==> src/rtl/ir_cmd_decoder_if.sv <==
// IR command decoder bus: raw NEC frame in, decoded selection out.
// master drives code_in; slave is the decoder.
interface ir_cmd_decoder_if;
  logic [31:0] code_in;
  logic        cmd_valid;
  logic [7:0]  cmd_key;
  logic [2:0]  button;
  logic [1:0]  color_mode;
  logic        overwrite;
  logic [7:0]  err_count;

  modport master (
    output code_in,
    input  cmd_valid, cmd_key, button,
    input  color_mode, overwrite, err_count
  );

  modport slave (
    input  code_in,
    output cmd_valid, cmd_key, button,
    output color_mode, overwrite, err_count
  );
endinterface

==> src/rtl/ir_cmd_decoder.sv <==
// NEC IR command qualifier/decoder with timed selection hold.
// Define IR_ERR_CNT_EN to build the saturating malformed-frame counter.
module ir_cmd_decoder #(
  parameter int unsigned STABLE_CYCLES = 16,
  parameter logic [31:0] HOLD_CYCLES   = 32'd250_000_000
) (
  input  logic            clk,
  input  logic            reset,
  ir_cmd_decoder_if.slave bus
);
  localparam logic [1:0] S_IDLE   = 2'd0;
  localparam logic [1:0] S_QUAL   = 2'd1;
  localparam logic [1:0] S_ACTIVE = 2'd2;

  localparam logic [15:0] STABLE_LAST =
    16'(STABLE_CYCLES - 1);
  localparam logic [31:0] HOLD_LAST =
    HOLD_CYCLES - 32'd1;

  logic [1:0]  state_q, state_d;
  logic [31:0] code_q;
  logic [15:0] cnt_q, cnt_d;
  logic [31:0] hold_q, hold_d;
  logic        sel_q, sel_d;
  logic        pend_q, pend_d;
  logic [7:0]  pkey_q, pkey_d;
  logic        valid_q, valid_d;
  logic [7:0]  key_q, key_d;
  logic [2:0]  btn_q, btn_d;
  logic [1:0]  col_q, col_d;

  logic       change;
  logic       nonzero;
  logic       frame_ok;
  logic       expire;
  logic       qual_done;
  logic [1:0] rest_st;

  assign change    = bus.code_in != code_q;
  assign nonzero   = bus.code_in != 32'd0;
  assign frame_ok  =
    bus.code_in[31:24] == ~bus.code_in[23:16];
  assign expire    = sel_q && (hold_q == 32'd0);
  assign qual_done = !change && (cnt_q == STABLE_LAST);
  // Where QUAL falls back to when it gives up
  assign rest_st   =
    (sel_q && !expire) ? S_ACTIVE : S_IDLE;

  always_comb begin
    state_d = state_q;
    cnt_d   = cnt_q;
    pend_d  = 1'b0;
    pkey_d  = pkey_q;
    unique case (state_q)
      S_IDLE: begin
        if (change && nonzero) begin
          state_d = S_QUAL;
          cnt_d   = 16'd0;
        end
      end
      S_QUAL: begin
        if (change) begin
          cnt_d = 16'd0;
          if (!nonzero) state_d = rest_st;
        end else if (qual_done) begin
          if (frame_ok) begin
            pend_d  = 1'b1;
            pkey_d  = bus.code_in[23:16];
            state_d = S_ACTIVE;
          end else begin
            state_d = rest_st;
          end
        end else begin
          cnt_d = cnt_q + 16'd1;
        end
      end
      S_ACTIVE: begin
        if (change && nonzero) begin
          state_d = S_QUAL;
          cnt_d   = 16'd0;
        end else if (expire && !pend_q) begin
          state_d = S_IDLE;
        end
      end
      default: state_d = S_IDLE;
    endcase
  end

  // Acceptance takes priority over a coincident expiry
  always_comb begin
    valid_d = 1'b0;
    key_d   = key_q;
    sel_d   = sel_q;
    hold_d  = hold_q;
    btn_d   = btn_q;
    col_d   = col_q;
    if (pend_q) begin
      valid_d = 1'b1;
      key_d   = pkey_q;
      sel_d   = 1'b1;
      hold_d  = HOLD_LAST;
      unique case (1'b1)
        (pkey_q == 8'h01): begin
          btn_d = 3'b001;
          col_d = 2'b00;
        end
        (pkey_q == 8'h02): begin
          btn_d = 3'b010;
          col_d = 2'b01;
        end
        (pkey_q == 8'h03): begin
          btn_d = 3'b100;
          col_d = 2'b10;
        end
        default: begin
          btn_d = 3'b000;
          col_d = 2'b00;
        end
      endcase
    end else if (expire) begin
      sel_d = 1'b0;
      btn_d = 3'b000;
      col_d = 2'b00;
    end else if (sel_q) begin
      hold_d = hold_q - 32'd1;
    end
  end

  always_ff @(posedge clk) begin
    if (reset) begin
      state_q <= S_IDLE;
      code_q  <= 32'd0;
      cnt_q   <= 16'd0;
      hold_q  <= 32'd0;
      sel_q   <= 1'b0;
      pend_q  <= 1'b0;
      pkey_q  <= 8'h00;
      valid_q <= 1'b0;
      key_q   <= 8'h00;
      btn_q   <= 3'b000;
      col_q   <= 2'b00;
    end else begin
      state_q <= state_d;
      code_q  <= bus.code_in;
      cnt_q   <= cnt_d;
      hold_q  <= hold_d;
      sel_q   <= sel_d;
      pend_q  <= pend_d;
      pkey_q  <= pkey_d;
      valid_q <= valid_d;
      key_q   <= key_d;
      btn_q   <= btn_d;
      col_q   <= col_d;
    end
  end

  assign bus.cmd_valid  = valid_q;
  assign bus.cmd_key    = key_q;
  assign bus.button     = btn_q;
  assign bus.color_mode = col_q;
  assign bus.overwrite  = sel_q;

`ifdef IR_ERR_CNT_EN
  logic [7:0] err_q, err_d;
  logic       err_inc;

  assign err_inc =
    (state_q == S_QUAL) && qual_done && !frame_ok;

  always_comb begin
    err_d = err_q;
    if (err_inc && (err_q != 8'hFF))
      err_d = err_q + 8'd1;
  end

  always_ff @(posedge clk) begin
    if (reset) err_q <= 8'h00;
    else       err_q <= err_d;
  end

  assign bus.err_count = err_q;
`else
  assign bus.err_count = 8'h00;
`endif
endmodule
==> src/flat_wrapper.sv <==
// flat-port wrapper written by rule: the top's interface ports become plain ports
module ir_cmd_decoder_flat 
#(
  parameter int unsigned STABLE_CYCLES = 16,
  parameter logic [31:0] HOLD_CYCLES   = 32'd250_000_000
)
  (clk, reset, bus_code_in, bus_cmd_valid, bus_cmd_key, bus_button, bus_color_mode, bus_overwrite, bus_err_count);
  ir_cmd_decoder_if bus_i ();
  input  logic clk;
  input  logic reset;
  input wire logic [$bits(bus_i.code_in)-1:0] bus_code_in;
  output wire logic [$bits(bus_i.cmd_valid)-1:0] bus_cmd_valid;
  output wire logic [$bits(bus_i.cmd_key)-1:0] bus_cmd_key;
  output wire logic [$bits(bus_i.button)-1:0] bus_button;
  output wire logic [$bits(bus_i.color_mode)-1:0] bus_color_mode;
  output wire logic [$bits(bus_i.overwrite)-1:0] bus_overwrite;
  output wire logic [$bits(bus_i.err_count)-1:0] bus_err_count;
  assign bus_i.code_in = bus_code_in;
  assign bus_cmd_valid = bus_i.cmd_valid;
  assign bus_cmd_key = bus_i.cmd_key;
  assign bus_button = bus_i.button;
  assign bus_color_mode = bus_i.color_mode;
  assign bus_overwrite = bus_i.overwrite;
  assign bus_err_count = bus_i.err_count;
  ir_cmd_decoder #(.STABLE_CYCLES(STABLE_CYCLES), .HOLD_CYCLES(HOLD_CYCLES)) u_core (.clk(clk), .reset(reset), .bus(bus_i));
endmodule
==> config.mk <==
export PLATFORM = asap7
export DESIGN_NAME = ir_cmd_decoder_flat
export DESIGN_NICKNAME = d
export VERILOG_FILES = /design/src/rtl/ir_cmd_decoder_if.sv /design/src/rtl/ir_cmd_decoder.sv /design/src/flat_wrapper.sv
export SDC_FILE = /design/constraint.sdc
export NUM_CORES = 1
export LEC_CHECK = 0
export ABC_AREA = 1
export BUFFER_PORTS_ARGS = -buffer_cell BUFx2_ASAP7_75t_R
export CORE_MARGIN = 1
export CORE_UTILIZATION = 60
export CORNER = BC
export CTS_CLUSTER_DIAMETER = 8
export CTS_CLUSTER_SIZE = 25
export DETAILED_ROUTE_END_ITERATION = 12
export PLACE_DENSITY_LB_ADDON = 0.3
export SLEW_MARGIN = 10
export SYNTH_ARGS = -nofsm -noshare
export SYNTH_HDL_FRONTEND = slang
export SYNTH_SLANG_ARGS = --single-unit
==> constraint.sdc <==
# times in ps, capacitances in fF
create_clock -name clk -period 265 [get_ports clk]
set_clock_uncertainty 5 [all_clocks]
set_input_delay 13.25 -clock clk [delete_from_list [all_inputs] [get_ports clk]]
set_output_delay 13.25 -clock clk [all_outputs]
set_load 0.5 [all_outputs]
==> impl_table.tex, run 1 <==
\begin{tabular}{lr}
\hline
Metric & Value \\
\hline
\multicolumn{2}{l}{\textbf{Detailed routing}} \\
\quad Number of antenna-violating nets in the routed design & 0 \\
\quad Total wirelength of the detailed-routed design & 1760 um \\
\quad Drc violations & 0 \\
\quad 1st-iter DRT viols & 120 \\
\quad Routed len/inst & 1.80 um \\
\quad Total number of vias & 6380 \\
\quad Count of TritonRoute iterations in the first routing pass & 4 \\
\quad Via density & 6.52 \\
\multicolumn{2}{l}{\textbf{Critical path}} \\
\quad Worst setup EP type & register \\
\quad R2R Setup Slk & 9 ps \\
\quad End point of the critical path & u\_core.cnt\_q[15] \\
\quad Arrival time worst endpoint & 289 ps \\
\quad Most used cell along the critical path & NOR2x1\_ASAP7\_75t\_R \\
\quad Critical path cell sequence & XNOR2x2 > NOR2x1 > NAND2x1 > NOR2x1 > NAND2x2 > OAI21x1 > NOR2x2 > OR3x4 > AOI21x1 \\
\quad Critical path buffer and inverter count & 0 \\
\quad Start of the worst register-to-register path & u\_core.code\_q[14] \\
\quad Critical path launch point & u\_core.code\_q[14] \\
\quad Top Family by Delay on Critical Path & simple AND/OR/NAND/NOR gates \\
\quad Destination of the worst register-to-register timing path & u\_core.cnt\_q[15] \\
\quad Slowest stage delay, CP & 46 ps \\
\quad Instance count on the critical path & 9 \\
\quad Crit Path Class & reg -> reg \\
\quad Required time of the worst setup path & 298 ps \\
\quad Worst r2r path cells & 9 \\
\quad Slowest cell on crit path & DFFHQNx1\_ASAP7\_75t\_R \\
\quad Maximum fanout count along the critical path & 18 \\
\quad Setup crit start kind & register \\
\multicolumn{2}{l}{\textbf{CTS}} \\
\quad Clock tree from TritonCTS & built \\
\quad Clock latency of the later-clocked register in the worst-skew pair & 53 ps \\
\quad Post\_cts resized & 0 \\
\quad Clock buffer depth & 2 \\
\quad Number of clock sinks seen by CTS & 104 \\
\quad Clock-pin slew of the registers on the worst-case setup and hold paths & 27 ps \\
\quad Cell at the root of the clock tree & BUFx4\_ASAP7\_75t\_R \\
\quad CTS HTree Levels & 3 \\
\quad TritonCTS buffer count & 9 \\
\multicolumn{2}{l}{\textbf{Floorplanning}} \\
\quad Area of the core & 156 um2 \\
\quad Horizontal die dimension & 14.6 um \\
\quad Die area & 213 um2 \\
\quad Rows & 46 \\
\quad Starting Density & 61.1\% \\
\quad Number of primary I/O pins & 57 \\
\quad Die Y-Extent & 14.6 um \\
\multicolumn{2}{l}{\textbf{GRT}} \\
\quad Global-route usage over all layers & 10.5\% \\
\quad Grt ovf & 0 \\
\quad Global-route wire length before repair & 2890 um \\
\quad Pin count of the biggest net entering global routing & 48 \\
\quad Number of global-route vias before repair & 6336 \\
\multicolumn{2}{l}{\textbf{Finish}} \\
\quad Filler Cells Inserted & 706 \\
\quad Diodes inserted & 0 \\
\quad Synthesis-to-finish area growth & 14.7\% \\
\quad Net count, final & 916 \\
\quad Share of final-layout standard cells stronger than drive strength 1 & 34.7\% \\
\multicolumn{2}{l}{\textbf{STA}} \\
\quad Post-layout min period & 256 ps \\
\quad Max Fclk & 3910 MHz \\
\quad Final-layout setup total negative slack & 0 ps \\
\quad Setup-violating endpoint count in the final report & 0 \\
\quad Crit share post-route & 96.6\% \\
\quad Worst hold margin & 2.42 ps \\
\quad Pin slew with the least headroom to its limit & 94.7 ps \\
\quad RSZ-0062 raised after global routing & no \\
\quad Final Hold Fails & 0 \\
\quad Tightest slew margin relative to the limit & 70.4\% \\
\quad Count of final max-slew check failures & 0 \\
\multicolumn{2}{l}{\textbf{Placed design}} \\
\quad Count of buffers inserted at the top-level ports & 48 \\
\quad Final weighted congestion in routability-driven placement & 0.546 \\
\quad Post-DP HPWL & 1200 um \\
\multicolumn{2}{l}{\textbf{Logic synthesis}} \\
\quad Async S/R FF share, synth & 0\% \\
\quad Syn. warnings & 1 \\
\quad Most frequently used flop master after synthesis & DFFHQNx1\_ASAP7\_75t\_R \\
\quad Post-Synthesis Cell Area & 95.0 um2 \\
\quad Number of synthesized register bits & 104 \\
\quad Average cell area after synthesis & 0.127 um2 \\
\quad Proportion of netlist area held by the largest area contributor & 31.9\% \\
\quad Count of unique library cells instantiated by Yosys & 35 \\
\quad Cell types occupying the most area after synthesis & DFFHQNx1\_ASAP7\_75t\_R 32\%, NOR2x1\_ASAP7\_75t\_R 9.8\%, NAND2x1\_ASAP7\_75t\_R 7.5\%, XOR2x2\_ASAP7\_75t\_R 6.6\%, AOI21x1\_ASAP7\_75t\_R 6.5\% \\
\quad Part of the Yosys area used for sequential elements & 31.9\% \\
\quad Cell count after synthesis & 747 \\
\quad Cell type with the largest total area after synthesis & DFFHQNx1\_ASAP7\_75t\_R \\
\multicolumn{2}{l}{\textbf{Outcome}} \\
\quad Outcome & finished clean \\
\multicolumn{2}{l}{\textbf{Power and ir drop}} \\
\quad PwrDens & 11000 mW/mm2 \\
\quad Total leakage power & 73.0 nW \\
\quad Highest ir drop seen on vdd & 5.54 mV \\
\multicolumn{2}{l}{\textbf{Run}} \\
\quad Max-cap violations & 0 \\
\multicolumn{2}{l}{\textbf{Worst hold path}} \\
\quad Path category of the worst min-delay check & in -> reg \\
\hline
\end{tabular}
==> power by group <==
group          leakage, nW  switching (W)  internal [W]
Clock                 1.72       0.000232      0.000166
Combinational         54.3      0.0000974      0.000102
Sequential            17.0      0.0000100      0.000593
Total                 73.0       0.000339      0.000862
==> registers in the layout, indices dropped and copies added, names as in the netlist <==
name and flops:
u_core.bus.button 2, u_core.bus.cmd_key 8, u_core.bus.cmd_valid 1, u_core.bus.color_mode 1, u_core.bus.overwrite 1, u_core.cnt_q 16
u_core.code_q 32, u_core.hold_q 32, u_core.pend_q 1, u_core.pkey_q 8, u_core.state_q 2
==> routing by layer <==
metal  global-route usage, %  routed length (um)  vias to the layer above
M1                         -                   -                     2599
M2                      21.6                 609                     3453
M3                      24.0                 964                      280
M4                      2.80                 145                       48
M5                      1.87                  39                        0
M6                         0                   0                        0
M7                         0                   0                        -
==> worst min-delay path, stage by stage <==
cell and delay [ps]:
BUFx2_ASAP7_75t_R 11, BUFx2_ASAP7_75t_R 17, BUFx2_ASAP7_75t_R 15, INVx1_ASAP7_75t_R 8
NOR2x1_ASAP7_75t_R 7
==> worst min path at each step <==
stage,end,cells past startpoint,startpoint,slack (ps)
floorplan,u_core.code_q[0],1,bus_code_in[0],10
global placement,u_core.bus.button[2],2,reset,24
detailed placement,u_core.bus.button[2],2,reset,24
CTS,u_core.code_q[25],4,bus_code_in[25],0.3
global route,u_core.code_q[24],5,bus_code_in[24],1
finish,u_core.code_q[29],5,bus_code_in[29],2
==> through the flow <==
step                setup slack (ps)  utilization (%)  cell area (um2)  cells  power, W
floorplan                       34.5                -             95.4    754  0.000762
global placement                20.2             64.3              100    873  0.000791
detailed placement              16.5             64.3              100    873  0.000793
CTS                             15.4             70.0              109    978   0.00119
global route                    4.05             70.1              109    979   0.00122
finish                          9.08             70.1              109    979   0.00120
==> placed cells by master (no fill, tap or decap), drive strengths merged, types with 20 or more instances in the layout <==
cell	n
AND2	33
AND3	20
AOI21	53
BUF	162
DFFHQN	104
INV	87
NAND2	92
NOR2	113
OAI21	22
XNOR2	38
XOR2	40
==> synth_stat cells, types with 3 or more instances <==
library cell          instances
NOR2x1_ASAP7_75t_R          106
DFFHQNx1_ASAP7_75t_R        104
INVx1_ASAP7_75t_R            82
NAND2x1_ASAP7_75t_R          81
AOI21x1_ASAP7_75t_R          53
XOR2x2_ASAP7_75t_R           39
AND2x2_ASAP7_75t_R           32
BUFx2_ASAP7_75t_R            25
OAI21x1_ASAP7_75t_R          22
AND3x1_ASAP7_75t_R           20
XNOR2x1_ASAP7_75t_R          19
XNOR2x2_ASAP7_75t_R          19
AO21x1_ASAP7_75t_R           17
NAND3x1_ASAP7_75t_R          17
OA21x2_ASAP7_75t_R           17
AND4x1_ASAP7_75t_R           16
NAND2x2_ASAP7_75t_R          11
AO22x1_ASAP7_75t_R            8
OR3x1_ASAP7_75t_R             8
NOR2x2_ASAP7_75t_R            7
OR3x4_ASAP7_75t_R             7
OR4x1_ASAP7_75t_R             7
OR2x2_ASAP7_75t_R             6
NOR3x1_ASAP7_75t_R            5
BUFx3_ASAP7_75t_R             4
BUFx6f_ASAP7_75t_R            3
INVx2_ASAP7_75t_R             3
==> area by class of cell <==
cell class | instances | area, um2 | area share [%]
sequential | 104 | 30.3 | 27.8
clock buffer | 12 | 1.59 | 1.46
tie | 8 | 0.350 | 0.321
timing repair buffer | 150 | 11.2 | 10.3
inverter | 85 | 3.76 | 3.45
tap | 92 | 2.68 | 2.46
multi-input combinational | 524 | 58.2 | 53.4
clock inverter | 4 | 0.904 | 0.829
==> what timing repair did <==
action | in CTS | in global routing
hold buffers | 89 | 1
setup buffers | 0 | 0
endpoints found under the hold margin | 43 | 1
==> logic make-up after synthesis <==
logic type,Yosys count,share of synthesized area [%]
buffers and inverters,118,6.83
AND/OR/NAND/NOR,327,33.7
other,1,0.0460
AO/OA/AOI/OAI,119,14.0
flip-flops,104,31.9
XOR/XNOR,78,13.5
(Power assumes the default switching activity.)
==> run 2, diff against run 1 <==
--- a/config.mk
+++ b/config.mk
@@ -7,12 +7,15 @@
 export LEC_CHECK = 0
 export ABC_AREA = 1
 export BUFFER_PORTS_ARGS = -buffer_cell BUFx2_ASAP7_75t_R
+export CORE_ASPECT_RATIO = 0.8
 export CORE_MARGIN = 1
 export CORE_UTILIZATION = 60
 export CORNER = BC
+export CTS_BUF_LIST = BUFx16f_ASAP7_75t_R
 export CTS_CLUSTER_DIAMETER = 8
 export CTS_CLUSTER_SIZE = 25
 export DETAILED_ROUTE_END_ITERATION = 12
+export GPL_TIMING_DRIVEN = 1
 export PLACE_DENSITY_LB_ADDON = 0.3
 export SLEW_MARGIN = 10
 export SYNTH_ARGS = -nofsm -noshare
==> run 2 against run 1 <==
Effect of this change:
- global-route usage is 0.40 points lower
- count of clock-buffer cells in the layout shrank 1
- combinational power is 6% lower
- critical path depth unchanged
- wire length shrank 2.4%
- largest cell class unchanged
- final area down 0.21%
- first-iteration DRC count fell by 13%
- core utilization fell by 0.071 points
- worst setup slack better by 1.2 ps
==> impl_table.tex, run 2 (synthesis gave the netlist of run 1 again) <==
\begin{tabular}{lr}
\hline
Metric & Value \\
\hline
\multicolumn{2}{l}{\textbf{CTS}} \\
\quad CTS HTree Levels & 3 (unchanged) \\
\quad Post\_cts resized & 0 (unchanged) \\
\quad Number of buffers inserted by hold repair at cts & 55 (-38\%) \\
\quad Post-CTS setup repair buffer count & 0 (unchanged) \\
\quad Cell at the root of the clock tree & BUFx16f\_ASAP7\_75t\_R \\
\quad Clock buffer depth & 2 (unchanged) \\
\quad Clock latency of the later-clocked register in the worst-skew pair & 42 ps (-10 ps) \\
\quad TritonCTS buffer count & 9 (unchanged) \\
\quad Number of clock sinks seen by CTS & 104 (unchanged) \\
\quad Clock-pin slew of the registers on the worst-case setup and hold paths & 17 ps (-10 ps) \\
\quad Clock tree from TritonCTS & built \\
\multicolumn{2}{l}{\textbf{Finish}} \\
\quad Commonest non-fill, non-tap cells in the layout & 106 x NOR2x1\_ASAP7\_75t\_R, 104 x DFFHQNx1\_ASAP7\_75t\_R, 103 x BUFx2\_ASAP7\_75t\_R \\
\quad Synthesis-to-finish area growth & 14.5\% \\
\quad Final instance area & 109 um2 (-0.21\%) \\
\quad Most frequent standard cell in the layout excluding fill and tap cells & NOR2x1\_ASAP7\_75t\_R \\
\quad Diodes inserted & 0 (unchanged) \\
\quad Net count, final & 885 (-3.4\%) \\
\quad Biggest regs & u\_core.code\_q: 32 flops, u\_core.hold\_q: 32 flops, u\_core.cnt\_q: 16 flops \\
\quad Share of final-layout standard cells stronger than drive strength 1 & 32.4\% (-2.4 points) \\
\multicolumn{2}{l}{\textbf{Critical path}} \\
\quad R2R Setup Slk & 10 ps (about the same) \\
\quad Arrival time worst endpoint & 274 ps (-15 ps) \\
\quad Critical path cell sequence & XNOR2x2 > NOR2x1 > NAND2x1 > NOR2x1 > NAND2x2 > OAI21x1 > NOR2x2 > OR3x4 > AOI21x1 \\
\quad Worst r2r path cells & 9 (unchanged) \\
\quad Start of the worst register-to-register path & u\_core.code\_q[14] \\
\quad Crit Path Class & reg -> reg \\
\quad Required time of the worst setup path & 284 ps (-14 ps) \\
\quad Slowest stage delay, CP & 44 ps (-2 ps) \\
\quad Slowest cell on crit path & OR3x4\_ASAP7\_75t\_R \\
\quad Most used cell along the critical path & NOR2x1\_ASAP7\_75t\_R \\
\quad Maximum fanout count along the critical path & 18 (unchanged) \\
\quad Destination of the worst register-to-register timing path & u\_core.cnt\_q[15] \\
\quad Setup crit start kind & register \\
\quad Worst setup EP type & register \\
\multicolumn{2}{l}{\textbf{GRT}} \\
\quad Number of global-route vias before repair & 6142 (-3.1\%) \\
\quad Global-route usage over all layers & 10.1\% (-0.40 points) \\
\quad Grt ovf & 0 (unchanged) \\
\quad Pin count of the biggest net entering global routing & 31 (-35\%) \\
\quad Global-route wire length before repair & 2820 um (-2.1\%) \\
\multicolumn{2}{l}{\textbf{Placed design}} \\
\quad Worst slack after detailed placement & 15.9 ps (-0.609 ps) \\
\quad Area after detailed placement & 100 um2 (unchanged) \\
\quad Final weighted congestion in routability-driven placement & 0.572 (+4.9\%) \\
\quad Post-DP HPWL & 1220 um (+1.7\%) \\
\quad Count of buffers inserted at the top-level ports & 48 (unchanged) \\
\multicolumn{2}{l}{\textbf{Run}} \\
\quad Max-cap violations & 0 (unchanged) \\
\multicolumn{2}{l}{\textbf{Worst hold path}} \\
\quad Path category of the worst min-delay check & in -> reg \\
\quad Hold Path Sink & u\_core.pkey\_q[7] \\
\quad Worst min-delay path startpoint & bus\_code\_in[23] \\
\quad Cell depth of the worst min-delay path & 4 (-1) \\
\multicolumn{2}{l}{\textbf{Detailed routing}} \\
\quad Drc violations & 0 (unchanged) \\
\quad Total number of vias & 6335 (-0.71\%) \\
\quad Via density & 6.75 (+3.6\%) \\
\quad Total wirelength of the detailed-routed design & 1720 um (-2.4\%) \\
\quad 1st-iter DRT viols & 104 (-13\%) \\
\quad Routed len/inst & 1.83 um (+1.9\%) \\
\quad Number of antenna-violating nets in the routed design & 0 (unchanged) \\
\quad Count of TritonRoute iterations in the first routing pass & 4 (unchanged) \\
\multicolumn{2}{l}{\textbf{STA}} \\
\quad Final worst setup slack & 10.2 ps (+1.17 ps) \\
\quad Tightest slew margin relative to the limit & 66.6\% (-3.8 points) \\
\quad Post-layout min period & 255 ps (-1.17 ps) \\
\quad Count of final max-slew check failures & 0 (unchanged) \\
\quad RSZ-0062 raised after global routing & no \\
\quad Final-layout setup total negative slack & 0 ps (unchanged) \\
\quad Max Fclk & 3930 MHz (+0.46\%) \\
\quad Worst hold margin & 0.759 ps (-1.66 ps) \\
\quad Pin slew with the least headroom to its limit & 107 ps (+12.3 ps) \\
\quad Final Hold Fails & 0 (unchanged) \\
\quad Crit share post-route & 96.1\% (-0.44 points) \\
\quad Setup-violating endpoint count in the final report & 0 (unchanged) \\
\multicolumn{2}{l}{\textbf{Power and ir drop}} \\
\quad PwrDens & 13500 mW/mm2 (+23\%) \\
\quad Total leakage power & 74.3 nW (+1.7\%) \\
\quad Highest ir drop seen on vdd & 7.48 mV (+35\%) \\
\quad Tot Pwr & 0.00147 W (+23\%) \\
\multicolumn{2}{l}{\textbf{Floorplanning}} \\
\quad Die area & 213 um2 (+0.14\%) \\
\quad Number of primary I/O pins & 57 (unchanged) \\
\quad Area of the core & 155 um2 (-0.11\%) \\
\quad Starting Density & 61.2\% (+0.069 points) \\
\quad Rows & 41 (-11\%) \\
\quad Horizontal die dimension & 16.1 um (+10\%) \\
\quad Die Y-Extent & 13.3 um (-9.1\%) \\
\multicolumn{2}{l}{\textbf{Outcome}} \\
\quad Outcome & finished clean \\
\hline
\end{tabular}
==> run 2: changes by cell type in the layout (fill, tap and decap cells not counted), moves of 2 or more <==
cell,delta
BUFx16f_ASAP7_75t_R,+11
BUFx4_ASAP7_75t_R,-9
BUFx3_ASAP7_75t_R,+5
BUFx4f_ASAP7_75t_R,-2
BUFx2_ASAP7_75t_R,-35
==> run 2: how the worst max path moves through the flow <==
stage	startpoint	to	slack (ps)	cells after the start
CTS	u_core.code_q[14]	u_core.cnt_q[15]	12	9
floorplan	u_core.hold_q[9]	u_core.hold_q[4]	34	10
detailed placement	u_core.hold_q[12]	u_core.hold_q[26]	16	11
global route	u_core.code_q[14]	u_core.cnt_q[0]	2	9
finish	u_core.code_q[14]	u_core.cnt_q[15]	10	9
global placement	u_core.hold_q[10]	u_core.hold_q[13]	20	11
==> run 2: area by class of cell <==
type                            instances  area, um2
Clock buffer                           11       3.53
Clock inverter                          5       1.28
Fill cell                             710       46.6
Inverter                               85       3.76
Multi-Input combinational cell        524       58.2
Sequential cell                       104       30.3
Tap cell                               82       2.39
Tie cell                                8      0.350
Timing Repair Buffer                  119       8.97
==> run 2: worst max-delay path, delay by kind of cell (launching register included) <==
kind	cells	cell delay, ps
simple gates	6	122
flops	1	43
compound gates	2	33
xor+xnor	1	29
==> run 2: through the flow <==
step / utilization (%) / instances
after floorplan: - / 754
after global placement: 64.3 / 867
after detailed placement: 64.3 / 867
after CTS: 70.0 / 938
after global routing: 70.0 / 938
final: 70.0 / 938
==> run 2: routing by layer <==
metal | GRT usage (%) | routed length (um) | up-vias
M7 | 0 | 0 | -
M6 | 0 | 0 | 0
M5 | 2.70 | 46 | 0
M4 | 2.83 | 143 | 58
M3 | 21.9 | 880 | 330
M2 | 21.6 | 647 | 3407
M1 | - | - | 2540
==> run 2: power by group <==
| part | internal [W] | switching [W] |
|---|---|---|
| Combinational | 0.0000939 | 0.0000938 |
| Clock | 0.000398 | 0.000279 |
| Sequential | 0.000599 | 0.00000968 |
